$ cat config.mk
export PLATFORM = asap7
export DESIGN_NAME = record_time_counter
export DESIGN_NICKNAME = d
export VERILOG_FILES = /design/src/rtl/record_time_counter.sv
export SDC_FILE = /design/constraint.sdc
export NUM_CORES = 1
export LEC_CHECK = 0
export BUFFER_PORTS_ARGS = -buffer_cell BUFx2_ASAP7_75t_R
export CORE_UTILIZATION = 60
export CORNER = WC
export DETAILED_ROUTE_END_ITERATION = 7
export GPL_TIMING_DRIVEN = 0
export PLACE_DENSITY = 0.92
export SKIP_LAST_GASP = 1
export SLEW_MARGIN = 25
export SYNTH_ARGS = -nofsm -noshare
export SYNTH_HDL_FRONTEND = slang
export SYNTH_SLANG_ARGS = --single-unit
export TNS_END_PERCENT = 1
$ cat constraint.sdc
# times in ps, capacitances in fF
create_clock -name clock -period 720 [get_ports clock]
set_clock_uncertainty 10 [all_clocks]
set_input_delay 36 -clock clock [delete_from_list [all_inputs] [get_ports clock]]
set_output_delay 36 -clock clock [all_outputs]
set_load 2 [all_outputs]
$ cat src/rtl/record_time_counter.sv
// Elapsed-seconds BCD counter (00-99) for the recorder session display, with time-limit flag.
// Latency: digits, sec_tick and done update on the same edge that ends each counted second; all outputs registered.
// Backpressure: none; start/stop are 1-cycle pulses and hold is a level that pauses counting.
//
// Ports:
//   clock                 system clock (100 MHz)
//   reset                 synchronous, active-high
//   start / stop / hold   session control from the recorder FSM (priority stop > start > hold)
//   limit_tens/limit_ones BCD time limit; 00 or any digit >9 means "no limit"
//   D_1 / D_0             BCD tens/ones of elapsed seconds, straight to the segment display
//   running               high while in RUN
//   sec_tick              1-cycle pulse on each counted second
//   done                  1-cycle pulse when the limit (or saturation at 99) is reached
//
// Build option: define TIMER_WRAP_EN to make the count wrap 99 -> 00 and keep running
// instead of saturating at 99 and flagging done.

module record_time_counter #(
    parameter int TICK_DIV = 100_000_000,   // clock cycles per counted second, >= 2
    parameter int DIV_W    = 27             // prescaler width, 2**DIV_W >= TICK_DIV
) (
    input  logic       clock,
    input  logic       reset,
    input  logic       start,
    input  logic       stop,
    input  logic       hold,
    input  logic [3:0] limit_ones,
    input  logic [3:0] limit_tens,
    output logic [3:0] D_0,
    output logic [3:0] D_1,
    output logic       running,
    output logic       sec_tick,
    output logic       done
);

    localparam logic [1:0] ST_IDLE  = 2'd0;
    localparam logic [1:0] ST_RUN   = 2'd1;
    localparam logic [1:0] ST_PAUSE = 2'd2;
    localparam logic [1:0] ST_DONE  = 2'd3;

    localparam logic [DIV_W-1:0] TICK_LAST = DIV_W'(TICK_DIV - 1);

    logic [1:0]       state;
    logic [1:0]       state_nxt;
    logic [DIV_W-1:0] presc;
    logic [DIV_W-1:0] presc_nxt;
    logic [3:0]       ones_nxt;
    logic [3:0]       tens_nxt;
    logic             tick_nxt;
    logic             done_nxt;
    logic             count_en;

    // Incremented BCD value, used only when a second actually elapses.
    logic [3:0] inc_ones;
    logic [3:0] inc_tens;
    logic       limit_valid;
    logic       limit_hit;
    logic       at_max;

    always_comb begin
        inc_ones = D_0;
        inc_tens = D_1;
        if (D_0 >= 4'd9) begin
            inc_ones = 4'd0;
            inc_tens = (D_1 >= 4'd9) ? 4'd0 : D_1 + 4'd1;
        end else begin
            inc_ones = D_0 + 4'd1;
        end
    end

    // A limit with a non-BCD digit can never equal a legal count, so it is treated as absent.
    assign limit_valid = ({limit_tens, limit_ones} != 8'h00) &&
                         (limit_ones <= 4'd9) && (limit_tens <= 4'd9);
    assign limit_hit   = limit_valid && (inc_tens == limit_tens) && (inc_ones == limit_ones);
    assign at_max      = (inc_tens == 4'd9) && (inc_ones == 4'd9);

    always_comb begin
        state_nxt = state;
        presc_nxt = presc;
        ones_nxt  = D_0;
        tens_nxt  = D_1;
        tick_nxt  = 1'b0;
        done_nxt  = 1'b0;
        count_en  = 1'b0;

        case (state)
            ST_RUN, ST_PAUSE: begin
                if (stop) begin
                    state_nxt = ST_IDLE;
                end else if (start) begin
                    state_nxt = ST_RUN;
                    presc_nxt = '0;
                    ones_nxt  = 4'd0;
                    tens_nxt  = 4'd0;
                end else if (hold) begin
                    state_nxt = ST_PAUSE;
                end else begin
                    // Releasing hold counts on the same edge, so a second is always
                    // exactly TICK_DIV non-held cycles long.
                    count_en = 1'b1;
                end
            end
            default: begin
                // IDLE and DONE: digits frozen until the next session starts.
                if (stop) begin
                    state_nxt = ST_IDLE;
                end else if (start) begin
                    state_nxt = ST_RUN;
                    presc_nxt = '0;
                    ones_nxt  = 4'd0;
                    tens_nxt  = 4'd0;
                end
            end
        endcase

        if (count_en) begin
            state_nxt = ST_RUN;
            if (presc == TICK_LAST) begin
                presc_nxt = '0;
                tick_nxt  = 1'b1;
                ones_nxt  = inc_ones;
                tens_nxt  = inc_tens;
                if (limit_hit) begin
                    state_nxt = ST_DONE;
                    done_nxt  = 1'b1;
                end
`ifdef TIMER_WRAP_EN
                // 99 -> 00 falls out of the BCD increment; keep counting.
`else
                else if (at_max) begin
                    // Saturate: the display shows 99 and the session ends.
                    state_nxt = ST_DONE;
                    done_nxt  = 1'b1;
                end
`endif
            end else begin
                presc_nxt = presc + DIV_W'(1);
            end
        end
    end

`ifdef TIMER_WRAP_EN
    logic unused_at_max;
    assign unused_at_max = at_max;
`endif

    always_ff @(posedge clock) begin
        if (reset) begin
            state    <= ST_IDLE;
            presc    <= '0;
            D_0      <= 4'd0;
            D_1      <= 4'd0;
            running  <= 1'b0;
            sec_tick <= 1'b0;
            done     <= 1'b0;
        end else begin
            state    <= state_nxt;
            presc    <= presc_nxt;
            D_0      <= ones_nxt;
            D_1      <= tens_nxt;
            running  <= (state_nxt == ST_RUN);
            sec_tick <= tick_nxt;
            done     <= done_nxt;
        end
    end

endmodule

# ---- After elaboration in Yosys (flattened, before gate mapping)
# Cells that the tools add are included.
dict set report op_classes {
  n_div 0
  eq_ne 9
  muxes 32
  reduce_logical 11
  multipliers 0
  n_shift 0
  bitwise_logic 2
  magnitude_cmp 4
  addsub 3
}
# operator n
set op_table {}
lappend op_table {{27-bit 2-to-1 mux} 4}
lappend op_table {{4-bit 2-to-1 mux} 11}
lappend op_table {{27-bit by 1-bit adder with 27-bit output, second input constant} 1}
lappend op_table {{27-bit equality test, second input constant} 1}
lappend op_table {{2-bit 2-to-1 mux} 10}
lappend op_table {{4-bit by 1-bit adder with 4-bit output, second input constant} 2}
lappend op_table {{4-bit equality test} 2}
lappend op_table {{4-bit equality test, second input constant} 2}
lappend op_table {{4-bit >= comparator, second input constant} 2}
lappend op_table {{4-bit <= comparator, second input constant} 2}
lappend op_table {{8-bit nonzero test} 1}
lappend op_table {{1-bit 2-to-1 mux} 7}
lappend op_table {{1-bit logical AND} 5}
lappend op_table {{2-bit by 1-bit equality test with 1-bit output, second input constant} 2}
lappend op_table {{2-bit OR reduction} 2}
lappend op_table {{3-bit OR reduction} 1}
lappend op_table {{2-bit equality test, second input constant} 1}
lappend op_table {{2-bit by 1-bit inequality test with 1-bit output, second input constant} 1}
lappend op_table {{1-bit inverter} 2}
lappend op_table {{2-bit AND reduction} 1}
lappend op_table {{2-bit nonzero test} 1}
dict set report totals {
  reg_bits 40
  mem_bits_rw 0
  out_inout_bits 11
  memories 0
  latch_bits 0
  mem_bits_ro 0
}

# ---- Longest topological paths before layout
# Gate-level depths: netlist (run 1).
dict set report logic_depth {
  ltp_word 10
  depth_mapped 8
}

# ---- Worst setup path after synthesis (run 1)
# Ideal clock, no wire load.
dict set report synth_path {
  path_kind {register to register}
  startpoint {register presc[0]}
  endpoint {register presc[24]}
  path_stages_with_launch 7
  n_path_buf 0
  slack_ps 194.2
  arrival_time_ps 488.3
  period_less_slack_ps 525.8
  setup_time_ps 27.5
  cell_sequence {DFFHQNx1 -> OR5x2 -> OR4x2 -> AO211x2 -> OR5x1 -> XOR2x2 -> AND2x4}
}
dict set report synth_between {
  elab_chain_len 3
  word_cells_on_any_way 4
  cone_classes {add/sub (1); eq/ne (1); mux (2)}
}
# item line_no
set synth_lines {}
lappend synth_lines {{from (decl)} 45} ;# logic [DIV_W-1:0] presc;
lappend synth_lines {{from (signal assigned)} 158} ;# presc <= presc_nxt;
lappend synth_lines {{27-bit by 1-bit adder with 27-bit output / 27-bit equality test (equally long branches)} {137, 118}}
lappend synth_lines {{27-bit 2-to-1 mux (*)} 118} ;# if (presc == TICK_LAST) begin
lappend synth_lines {{27-bit 2-to-1 mux (*)} 116} ;# if (count_en) begin
# Mark *: on every way between the ends. The rest lies on a longest branch, timed or not.
# A chain may end at the register's enable or synchronous reset.

# ---- Worst setup path in the final report (run 1)
# Same ends and word-level chain as after synthesis.

==> results of run 1 <==
==> per-layer routing <==
| metal | routed length [um] | vias up | track usage |
|---|---|---|---|
| M1 | - | 1153 | - |
| M2 | 251 | 1509 | 0.180 |
| M3 | 328 | 130 | 0.170 |
| M4 | 51 | 24 | 0.0248 |
| M5 | 19 | 0 | 0.0228 |
| M6 | 0 | 0 | 0 |
| M7 | 0 | - | 0 |
==> synthesized netlist by cell type, drive strengths merged <==
library cell   n  area share
AO221          1      0.0039
AND3          15       0.035
NOR2          14       0.033
XNOR2          6       0.026
NAND3          2      0.0085
MAJ            2      0.0070
AOI21         10       0.031
OAI21          7       0.022
AO21          23       0.054
AND4           7       0.019
NAND2         15       0.037
AO22           1      0.0035
NOR3           3       0.013
AO31           2       0.012
OA211          8       0.025
OR2           10       0.026
DFFHQN        40        0.31
BUF           22       0.045
OR3           22       0.051
OR4           12       0.033
AND2          15       0.038
OA21          15       0.041
OR5            7       0.022
AO222          1      0.0047
AO211          1      0.0062
AND5           5       0.016
INV           34       0.040
AO32           4       0.012
XOR2           6       0.026
==> final cells by class <==
cell class,count,area share
plain buffers,22,0.0402
clock buffers,7,0.0143
clock inverters,1,0.00175
inverters,34,0.0360
multi-input cells,214,0.544
flip-flops and latches,40,0.280
well taps,56,0.0391
repair buffers,26,0.0454
==> worst min-delay path: cells and delay by family <==
family	cells	cell delay, ps
compound gates	1	27
buf+inv	2	36
simple gates	1	27
==> worst min-delay path by stage <==
stage | to | slack (ps) | cells past startpoint
after floorplan | presc[0] | 21 | 1
after global placement | presc[0] | 53 | 2
after detailed placement | presc[0] | 53 | 2
after CTS | state[0] | 6 | 4
after global routing | state[0] | 3 | 4
final | state[0] | 6 | 4
==> cells in the final DEF (no fill, tap or decap), types with 7 or more instances in the layout <==
master,count
OA211x2,8
NAND2x1,14
OAI21x1,7
OR3x1,22
INVx1,33
AO21x1,23
OA21x2,15
BUFx2,50
OR2x2,7
OR4x1,11
AND2x2,13
AND4x1,7
AOI21x1,10
NOR2x1,14
DFFHQNx1,40
AND3x1,14
==> report_power, final <==
part	switching, mW	internal [mW]
Sequential	0.000118	0.0515
Combinational	0.00359	0.00307
Clock	0.0168	0.00997
Total	0.0205	0.0646
==> registers in the layout, summed over array words and instances, names as in the netlist <==
| name | count |
|---|---|
| D_0 | 4 |
| D_1 | 4 |
| done | 1 |
| presc | 27 |
| running | 1 |
| sec_tick | 1 |
| state | 2 |
==> kinds of logic after synthesis <==
| group | after synthesis | share of synthesized area |
|---|---|---|
| buf+inv | 56 | 0.0847 |
| fa+ha+maj | 2 | 0.00699 |
| xor+xnor | 12 | 0.0517 |
| flops | 40 | 0.311 |
| compound gates | 73 | 0.215 |
| simple gates | 127 | 0.331 |
==> through the flow <==
step / hold WS (ps) / cells / setup slack, ps / utilization
floorplan: 20.9 / 310 / 194 / -
detailed placement: 53.3 / 389 / 176 / 0.690
global placement: 53.2 / 389 / 178 / 0.690
global route: 2.96 / 400 / 150 / 0.705
CTS: 6.43 / 400 / 163 / 0.705
finish: 5.73 / 400 / 162 / 0.705
==> results_dict.tcl, run 1 <==
set metrics [dict create \
    drt-total-wl_um 651 \
    rsz0062_at_grt "false" \
    num_vias 2816 \
    post-route-period-util 0.775 \
    gr-total-overflow 0 \
    wire_per_inst_um 1.63 \
    cap_violations 0 \
    placed_area_um2 40.8 \
    worstHoldStart "stop" \
    grt_pass1_vias 2646 \
    grt_pass1_wl_um 1080 \
    ctsResizeCount 0 \
    antennaDiodeCount 0 \
    synth_nets 323 \
    firstDrtPassIters 4 \
    p_total_mw 0.0856 \
    stdcell_area_um2 41.7 \
    dp_hpwl_um 496 \
    post_cts.repair.setup_buffers 0 \
    grt_max_degree 13 \
    core-area_um2 59.2 \
    dieArea_um2 98.2 \
    seqCellArea_um2 11.7 \
    setup_viol 0 \
    cp_max_fo 8 \
    timing_hold_violations_final 0 \
    cpPeakStageDelay_ps 114 \
    cts_root_buf "BUFx2" \
    gr-usage-all-layers 0.0822 \
    critical_path.cell_chain "OR5x2, OR4x2, AO211x2, OR5x1, XOR2x2, AND2x4" \
    worstSetupStartpoint "presc[0]" \
    cp-start-kind "flip-flop" \
    drtIter0Drc 50 \
    cts_tree "built" \
    cp_num_buf_inv 0 \
    cts_max_path_buffers 2 \
    cp_slowest_cell "DFFHQNx1" \
    nets 356 \
    synthToLayoutAreaGrowth_pct 11.2 \
    finalWeightedCongestion 0.543 \
    worst_pin_slew_ps 97.7 \
    post_synth_num_cell_types 39 \
    ctsHoldBuffers 3 \
    total_leakage_power_nw 560 \
    syn_inst 310 \
    io_pins 24 \
    r2r_start "presc[0]" \
    cp_num_cells 6 \
    critical_path_class "flip-flop to flip-flop" \
    drive_gt1_frac 0.366 \
    placementRows 28 \
    drv_slew 0 \
    multi_input_area_um2 22.7 \
    r2r-end "presc[24]" \
    maxSlewHeadroom 0.695 \
    hp-class "input pin to flip-flop" \
    fillCellCount 301 \
    synth-seq-area-share 0.311 \
    ys_ff_latch 40 \
    powerDensity_mw_per_mm2 2050 \
    tns_ps 0 \
    die_y_um 9.91 \
    critPathRequiredTime_ps 771 \
    peakVddDrop_v 0.000847 \
    viasPerCell 7.04 \
    ant_nets 0 \
    htreeDepth 2 \
    max_freq_mhz 1790 \
    syn_area_um2 37.5 \
    end_kind "flip-flop" \
    min_period_ps 558 \
    die_x_um 9.91 \
    port_buffers 23 \
    reg2regPathDepth 6 \
    start_util 0.634 \
    crit_path_end "presc[24]" \
    cts_buffers 5 \
    rrSetupSlack_ps 162 \
    clk_pin_slew_ps 58 \
    status "complete, no violations" \
    cts.sinks 40 \
    path_delay_family "simple AND/OR/NAND/NOR gates" \
    critical_path_arrival_ps 609 \
    avgSynthCellArea_um2 0.121 \
    yosys_warnings 1 \
    drc 0 \
    insertion_delay_ps 82 \
]
(Power assumes the default switching activity.)
==> run 2: changes to the inputs <==
clock period = 530 ps   (was 720 ps; I/O delays follow)
==> run 2 against run 1 <==
Compared with the run above:
- sequential power up 36%
- combinational power up 39%
- highest routed layer unchanged
- design area up 3.0%
- worst setup slack worse by 160 ps
- utilization up 2.1 points
- critical endpoint unchanged
- register-to-register slack worse by 160 ps
- sequential cell count unchanged
==> results_dict.tcl, run 2 (synthesized netlist as in run 1, its figures left out) <==
set metrics [dict create \
    status "complete, no violations" \
    critical_path.cell_chain "OR5x2, OR4x2, AO211x2, OR5x1, XOR2x2, AND2x4" \
    critical_path_arrival_ps 578 \
    port_buffers 23 \
    peakVddDrop_v 0.00104 \
    drv_slew 0 \
    drive_gt1_frac 0.399 \
    critical_path_class "flip-flop to flip-flop" \
    path_delay_family "simple AND/OR/NAND/NOR gates" \
    finalWeightedCongestion 0.543 \
    cp_num_buf_inv 0 \
    layout_commonest_cell "BUFx2" \
    die_y_um 9.91 \
    grt_pass1_vias 2690 \
    core-area_um2 59.2 \
    min_period_ps 527 \
    drc 0 \
    cts_tree "built" \
    top_regs "presc: 27 flops, D_0: 4 flops, D_1: 4 flops" \
    dp_hpwl_um 496 \
    placementRows 28 \
    nets 373 \
    cts_max_path_buffers 2 \
    max_freq_mhz 1900 \
    clk_pin_slew_ps 59 \
    cp-start-kind "flip-flop" \
    powerDensity_mw_per_mm2 2710 \
    layout_common_cells "BUFx2, DFFHQNx1, INVx1" \
    timing_hold_violations_final 0 \
    viasPerCell 7.07 \
    cts_buffers 5 \
    fin_util 0.726 \
    gr-usage-all-layers 0.0851 \
    fillCellCount 282 \
    firstDrtPassIters 3 \
    synthToLayoutAreaGrowth_pct 14.5 \
    cts_root_buf "BUFx2" \
    num_vias 2947 \
    dieArea_um2 98.2 \
    netSwitchingFraction 0.240 \
    drt-total-wl_um 680 \
    cts.sinks 40 \
    cp_slowest_cell "OR5x2" \
    largest_register_ffs 27 \
    grt_max_degree 13 \
    htreeDepth 2 \
    start_util 0.634 \
    whs_ps 7.11 \
    gr-total-overflow 0 \
    io_pins 24 \
    drtIter0Drc 93 \
    cpPeakStageDelay_ps 100 \
    wire_per_inst_um 1.63 \
    p_clk_frac 0.313 \
    antennaDiodeCount 0 \
    post-route-period-util 0.994 \
    seqPwrFrac 0.603 \
    setup_viol 0 \
    grt_pass1_wl_um 1110 \
    switching_power_mw 0.0280 \
    end_kind "flip-flop" \
    top_register "presc" \
    ant_nets 0 \
    tns_ps 0 \
    insertion_delay_ps 82 \
    worst_pin_slew_ps 99.1 \
    maxSlewHeadroom 0.690 \
    hp-class "input pin to flip-flop" \
    cap_violations 0 \
    critPathRequiredTime_ps 581 \
    p_int_mw 0.0879 \
    power_frac_comb 0.084 \
    total_leakage_power_nw 585 \
    cp_max_fo 7 \
    rsz0062_at_grt "true" \
    die_x_um 9.91 \
]
-- run 2: cell types whose count changed in the layout (fill, tap and decap cells not counted), sizes merged --
cell	previous run	this run
BUF	55	72
-- run 2: tightest hold or removal path, delay by kind of cell --
kind          cells  cell delay (ps)
buf+inv           3               70
simple gates      1               29
-- run 2: path summary, 6_finish.rpt --
kind | slack [ps] | end | cells past startpoint | start
max | 3 | presc[24] | 6 | presc[0]
min | 7 | presc[18] | 4 | reset
max reg2reg | 3 | presc[24] | 6 | presc[0]
min reg2reg | 94 | presc[25] | 2 | presc[25]
-- run 2: layout make-up --
type | instances | area, um2 | area share
Multi-Input combinational cell | 214 | 22.7 | 0.528
Clock inverter | 1 | 0.0729 | 0.00170
Buffer | 22 | 1.68 | 0.0390
Sequential cell | 40 | 11.7 | 0.271
Timing Repair Buffer | 43 | 3.13 | 0.0729
Tap cell | 56 | 1.63 | 0.0380
Clock buffer | 7 | 0.598 | 0.0139
Inverter | 34 | 1.50 | 0.0349
-- run 2: timing repair --
action,4_1_cts,5_1_grt
resized for setup,0,1
endpoints found under the hold margin,5,0
hold buffers,6,0
pin swaps,1,1
setup buffers,9,5
endpoints found under the setup margin,3,2
-- run 2: power groups by stage --
stage | Combinational, mW | Clock, mW | Sequential (mW)
6_report | 0.00984 | 0.0364 | 0.0702
3_3_place_gp | 0.00913 | 0 | 0.0734
5_1_grt | 0.0103 | 0.0385 | 0.0703
3_5_place_dp | 0.00921 | 0 | 0.0734
2_1_floorplan | 0.00639 | 0 | 0.0733
4_1_cts | 0.00978 | 0.0364 | 0.0702
-- run 2: through the flow --
stage | cells | cell area (um2) | total power, mW | setup slack, ps
6_report | 417 | 43.0 | 0.117 | 3.21
3_3_place_gp | 389 | 40.8 | 0.0825 | -12.2
2_1_floorplan | 310 | 37.5 | 0.0797 | 4.15
5_1_grt | 417 | 43.0 | 0.119 | -6.46
4_1_cts | 412 | 42.6 | 0.116 | 0.861
3_5_place_dp | 389 | 40.8 | 0.0826 | -13.6
-- run 2: layer usage --
layer | routed length [um] | part of all wire | vias up | track usage
M7 | 0 | 0 | - | 0
M6 | 0 | 0 | 0 | 0
M5 | 20 | 0.029 | 0 | 0.0228
M4 | 60 | 0.088 | 23 | 0.0240
M3 | 343 | 0.50 | 167 | 0.178
M2 | 255 | 0.38 | 1570 | 0.187
M1 | - | - | 1187 | -
==> run 3: changes to the inputs <==
--- a/config.mk
+++ b/config.mk
@@ -7,4 +7,6 @@
 export LEC_CHECK = 0
-export BUFFER_PORTS_ARGS = -buffer_cell BUFx2_ASAP7_75t_R
-export CORE_UTILIZATION = 60
+export BUFFER_PORTS_ARGS = -buffer_cell BUFx3_ASAP7_75t_R
+export CELL_PAD_IN_SITES_DETAIL_PLACEMENT = 1
+export CELL_PAD_IN_SITES_GLOBAL_PLACEMENT = 1
+export CORE_UTILIZATION = 47
 export CORNER = WC
@@ -12,3 +14,3 @@
 export GPL_TIMING_DRIVEN = 0
-export PLACE_DENSITY = 0.92
+export PLACE_DENSITY = 0.91
 export SKIP_LAST_GASP = 1
--- a/constraint.sdc
+++ b/constraint.sdc
@@ -5,2 +5,2 @@
 set_output_delay 26.5 -clock clock [all_outputs]
-set_load 2 [all_outputs]
+set_load 10 [all_outputs]
==> run 3 against run 2 <==
Compared with the run above:
- clock-buffer cell count stayed put
- non-clock buffer count is 2 lower
- sequential power hardly changed
- via count is 1.2% higher
- routed wire length is 21% higher
- critical endpoint unchanged
- largest cell class unchanged
==> results_dict.tcl, run 3 (synthesized netlist as in run 1, its figures left out) <==
set metrics [dict create \
    cts_max_path_buffers 2 \
    dieArea_um2 120 \
    instances_no_fill 422 \
    peakVddDrop_v 0.00147 \
    dp_hpwl_um 578 \
    maxSlewHeadroom 0.677 \
    dp_slack_ps -18.0 \
    antennaDiodeCount 0 \
    io_pins 24 \
    worstHoldStart "reset" \
    drv_slew 0 \
    end_kind "flip-flop" \
    largest_register_ffs 27 \
    ant_nets 0 \
    placed_cells_incl_taps 397 \
    cts_tree "built" \
    critical_path_class "flip-flop to flip-flop" \
    timing_hold_violations_final 0 \
    htreeDepth 2 \
    cts.sinks 40 \
    min_period_ps 528 \
    top_register "presc" \
    nets 371 \
    wire_per_inst_um 1.96 \
    grt_pass1_vias 3002 \
    status "complete, no violations" \
    total_leakage_power_nw 611 \
    critPathRequiredTime_ps 581 \
    setup_viol 0 \
    worstSetupStartpoint "presc[0]" \
    stdcell_area_um2 43.8 \
    synthToLayoutAreaGrowth_pct 16.7 \
    rsz0062_at_grt "true" \
    port_buffers 23 \
    firstDrtPassIters 3 \
    cts_root_buf "BUFx2" \
    grt_pass1_wl_um 1380 \
    num_vias 2981 \
    r2r_start "presc[0]" \
    p_total_mw 0.133 \
    drt-total-wl_um 826 \
    grt_max_degree 13 \
    die_y_um 10.9 \
    drtIter0Drc 64 \
    tns_ps 0 \
    drc 0 \
    worst_pin_slew_ps 103 \
    max_freq_mhz 1890 \
    hp-class "input pin to flip-flop" \
    gr-usage-all-layers 0.0871 \
    cts_buffers 5 \
    top_regs "presc: 27 flops, D_0: 4 flops, D_1: 4 flops" \
    powerDensity_mw_per_mm2 3040 \
    fin_ws_ps 1.75 \
    cap_violations 0 \
    core-area_um2 76.5 \
    start_util 0.490 \
    gr-total-overflow 0 \
    finalWeightedCongestion 0.517 \
    critical_path_arrival_ps 579 \
    layout_common_cells "DFFHQNx1, BUFx2, INVx1" \
    drive_gt1_frac 0.394 \
    placementRows 32 \
    die_x_um 10.9 \
    whs_ps 6.49 \
    clk_pin_slew_ps 61 \
    layout_commonest_cell "DFFHQNx1" \
    cp-start-kind "flip-flop" \
    cp_max_fo 4 \
    viasPerCell 7.06 \
    post-route-period-util 0.997 \
    fin_util 0.572 \
    placed_area_um2 41.4 \
    insertion_delay_ps 83 \
]
[run 3: final timing paths]
path / to / cells past startpoint / slack [ps]
hold / removal: presc[18] / 4 / 6
hold reg to reg: presc[19] / 2 / 92
setup / recovery: presc[24] / 6 / 2
setup reg to reg: presc[24] / 6 / 2
[run 3: final cells by class]
cell class | instances | area (um2)
fill | 578 | 32.7
multi-input combinational | 214 | 22.7
sequential | 40 | 11.7
timing repair buffer | 41 | 3.37
tap | 64 | 1.87
buffer | 22 | 1.68
inverter | 34 | 1.50
clock buffer | 7 | 1.01
[run 3: worst max-delay path: stages, from the launching register on]
cell and delay [ps]:
DFFHQNx1 93, OR5x2 102, OR4x2 83, AO211x2 50, OR5x1 84, XOR2x2 57
AND2x4 26
[run 3: metal layers]
| metal | global-route usage | wire length (um) | up-vias |
|---|---|---|---|
| M1 | - | - | 1182 |
| M2 | 0.185 | 316 | 1637 |
| M3 | 0.188 | 436 | 137 |
| M4 | 0.0213 | 51 | 25 |
| M5 | 0.0252 | 22 | 0 |
| M6 | 0 | 0 | 0 |
| M7 | 0 | 0 | - |
[run 3: power by group]
part	total, mW	internal (mW)	switching (mW)
Clock	0.0519	0.0285	0.0233
Combinational	0.0110	0.00487	0.00565
Sequential	0.0703	0.0700	0.000160
[run 3: what timing repair did]
action / CTS / global route
endpoints found under the setup margin: 4 / 4
gates resized for setup: 0 / 1
hold buffers: 6 / 0
pin swaps: 2 / 0
endpoints found under the hold margin: 6 / 0
setup buffers: 11 / 1
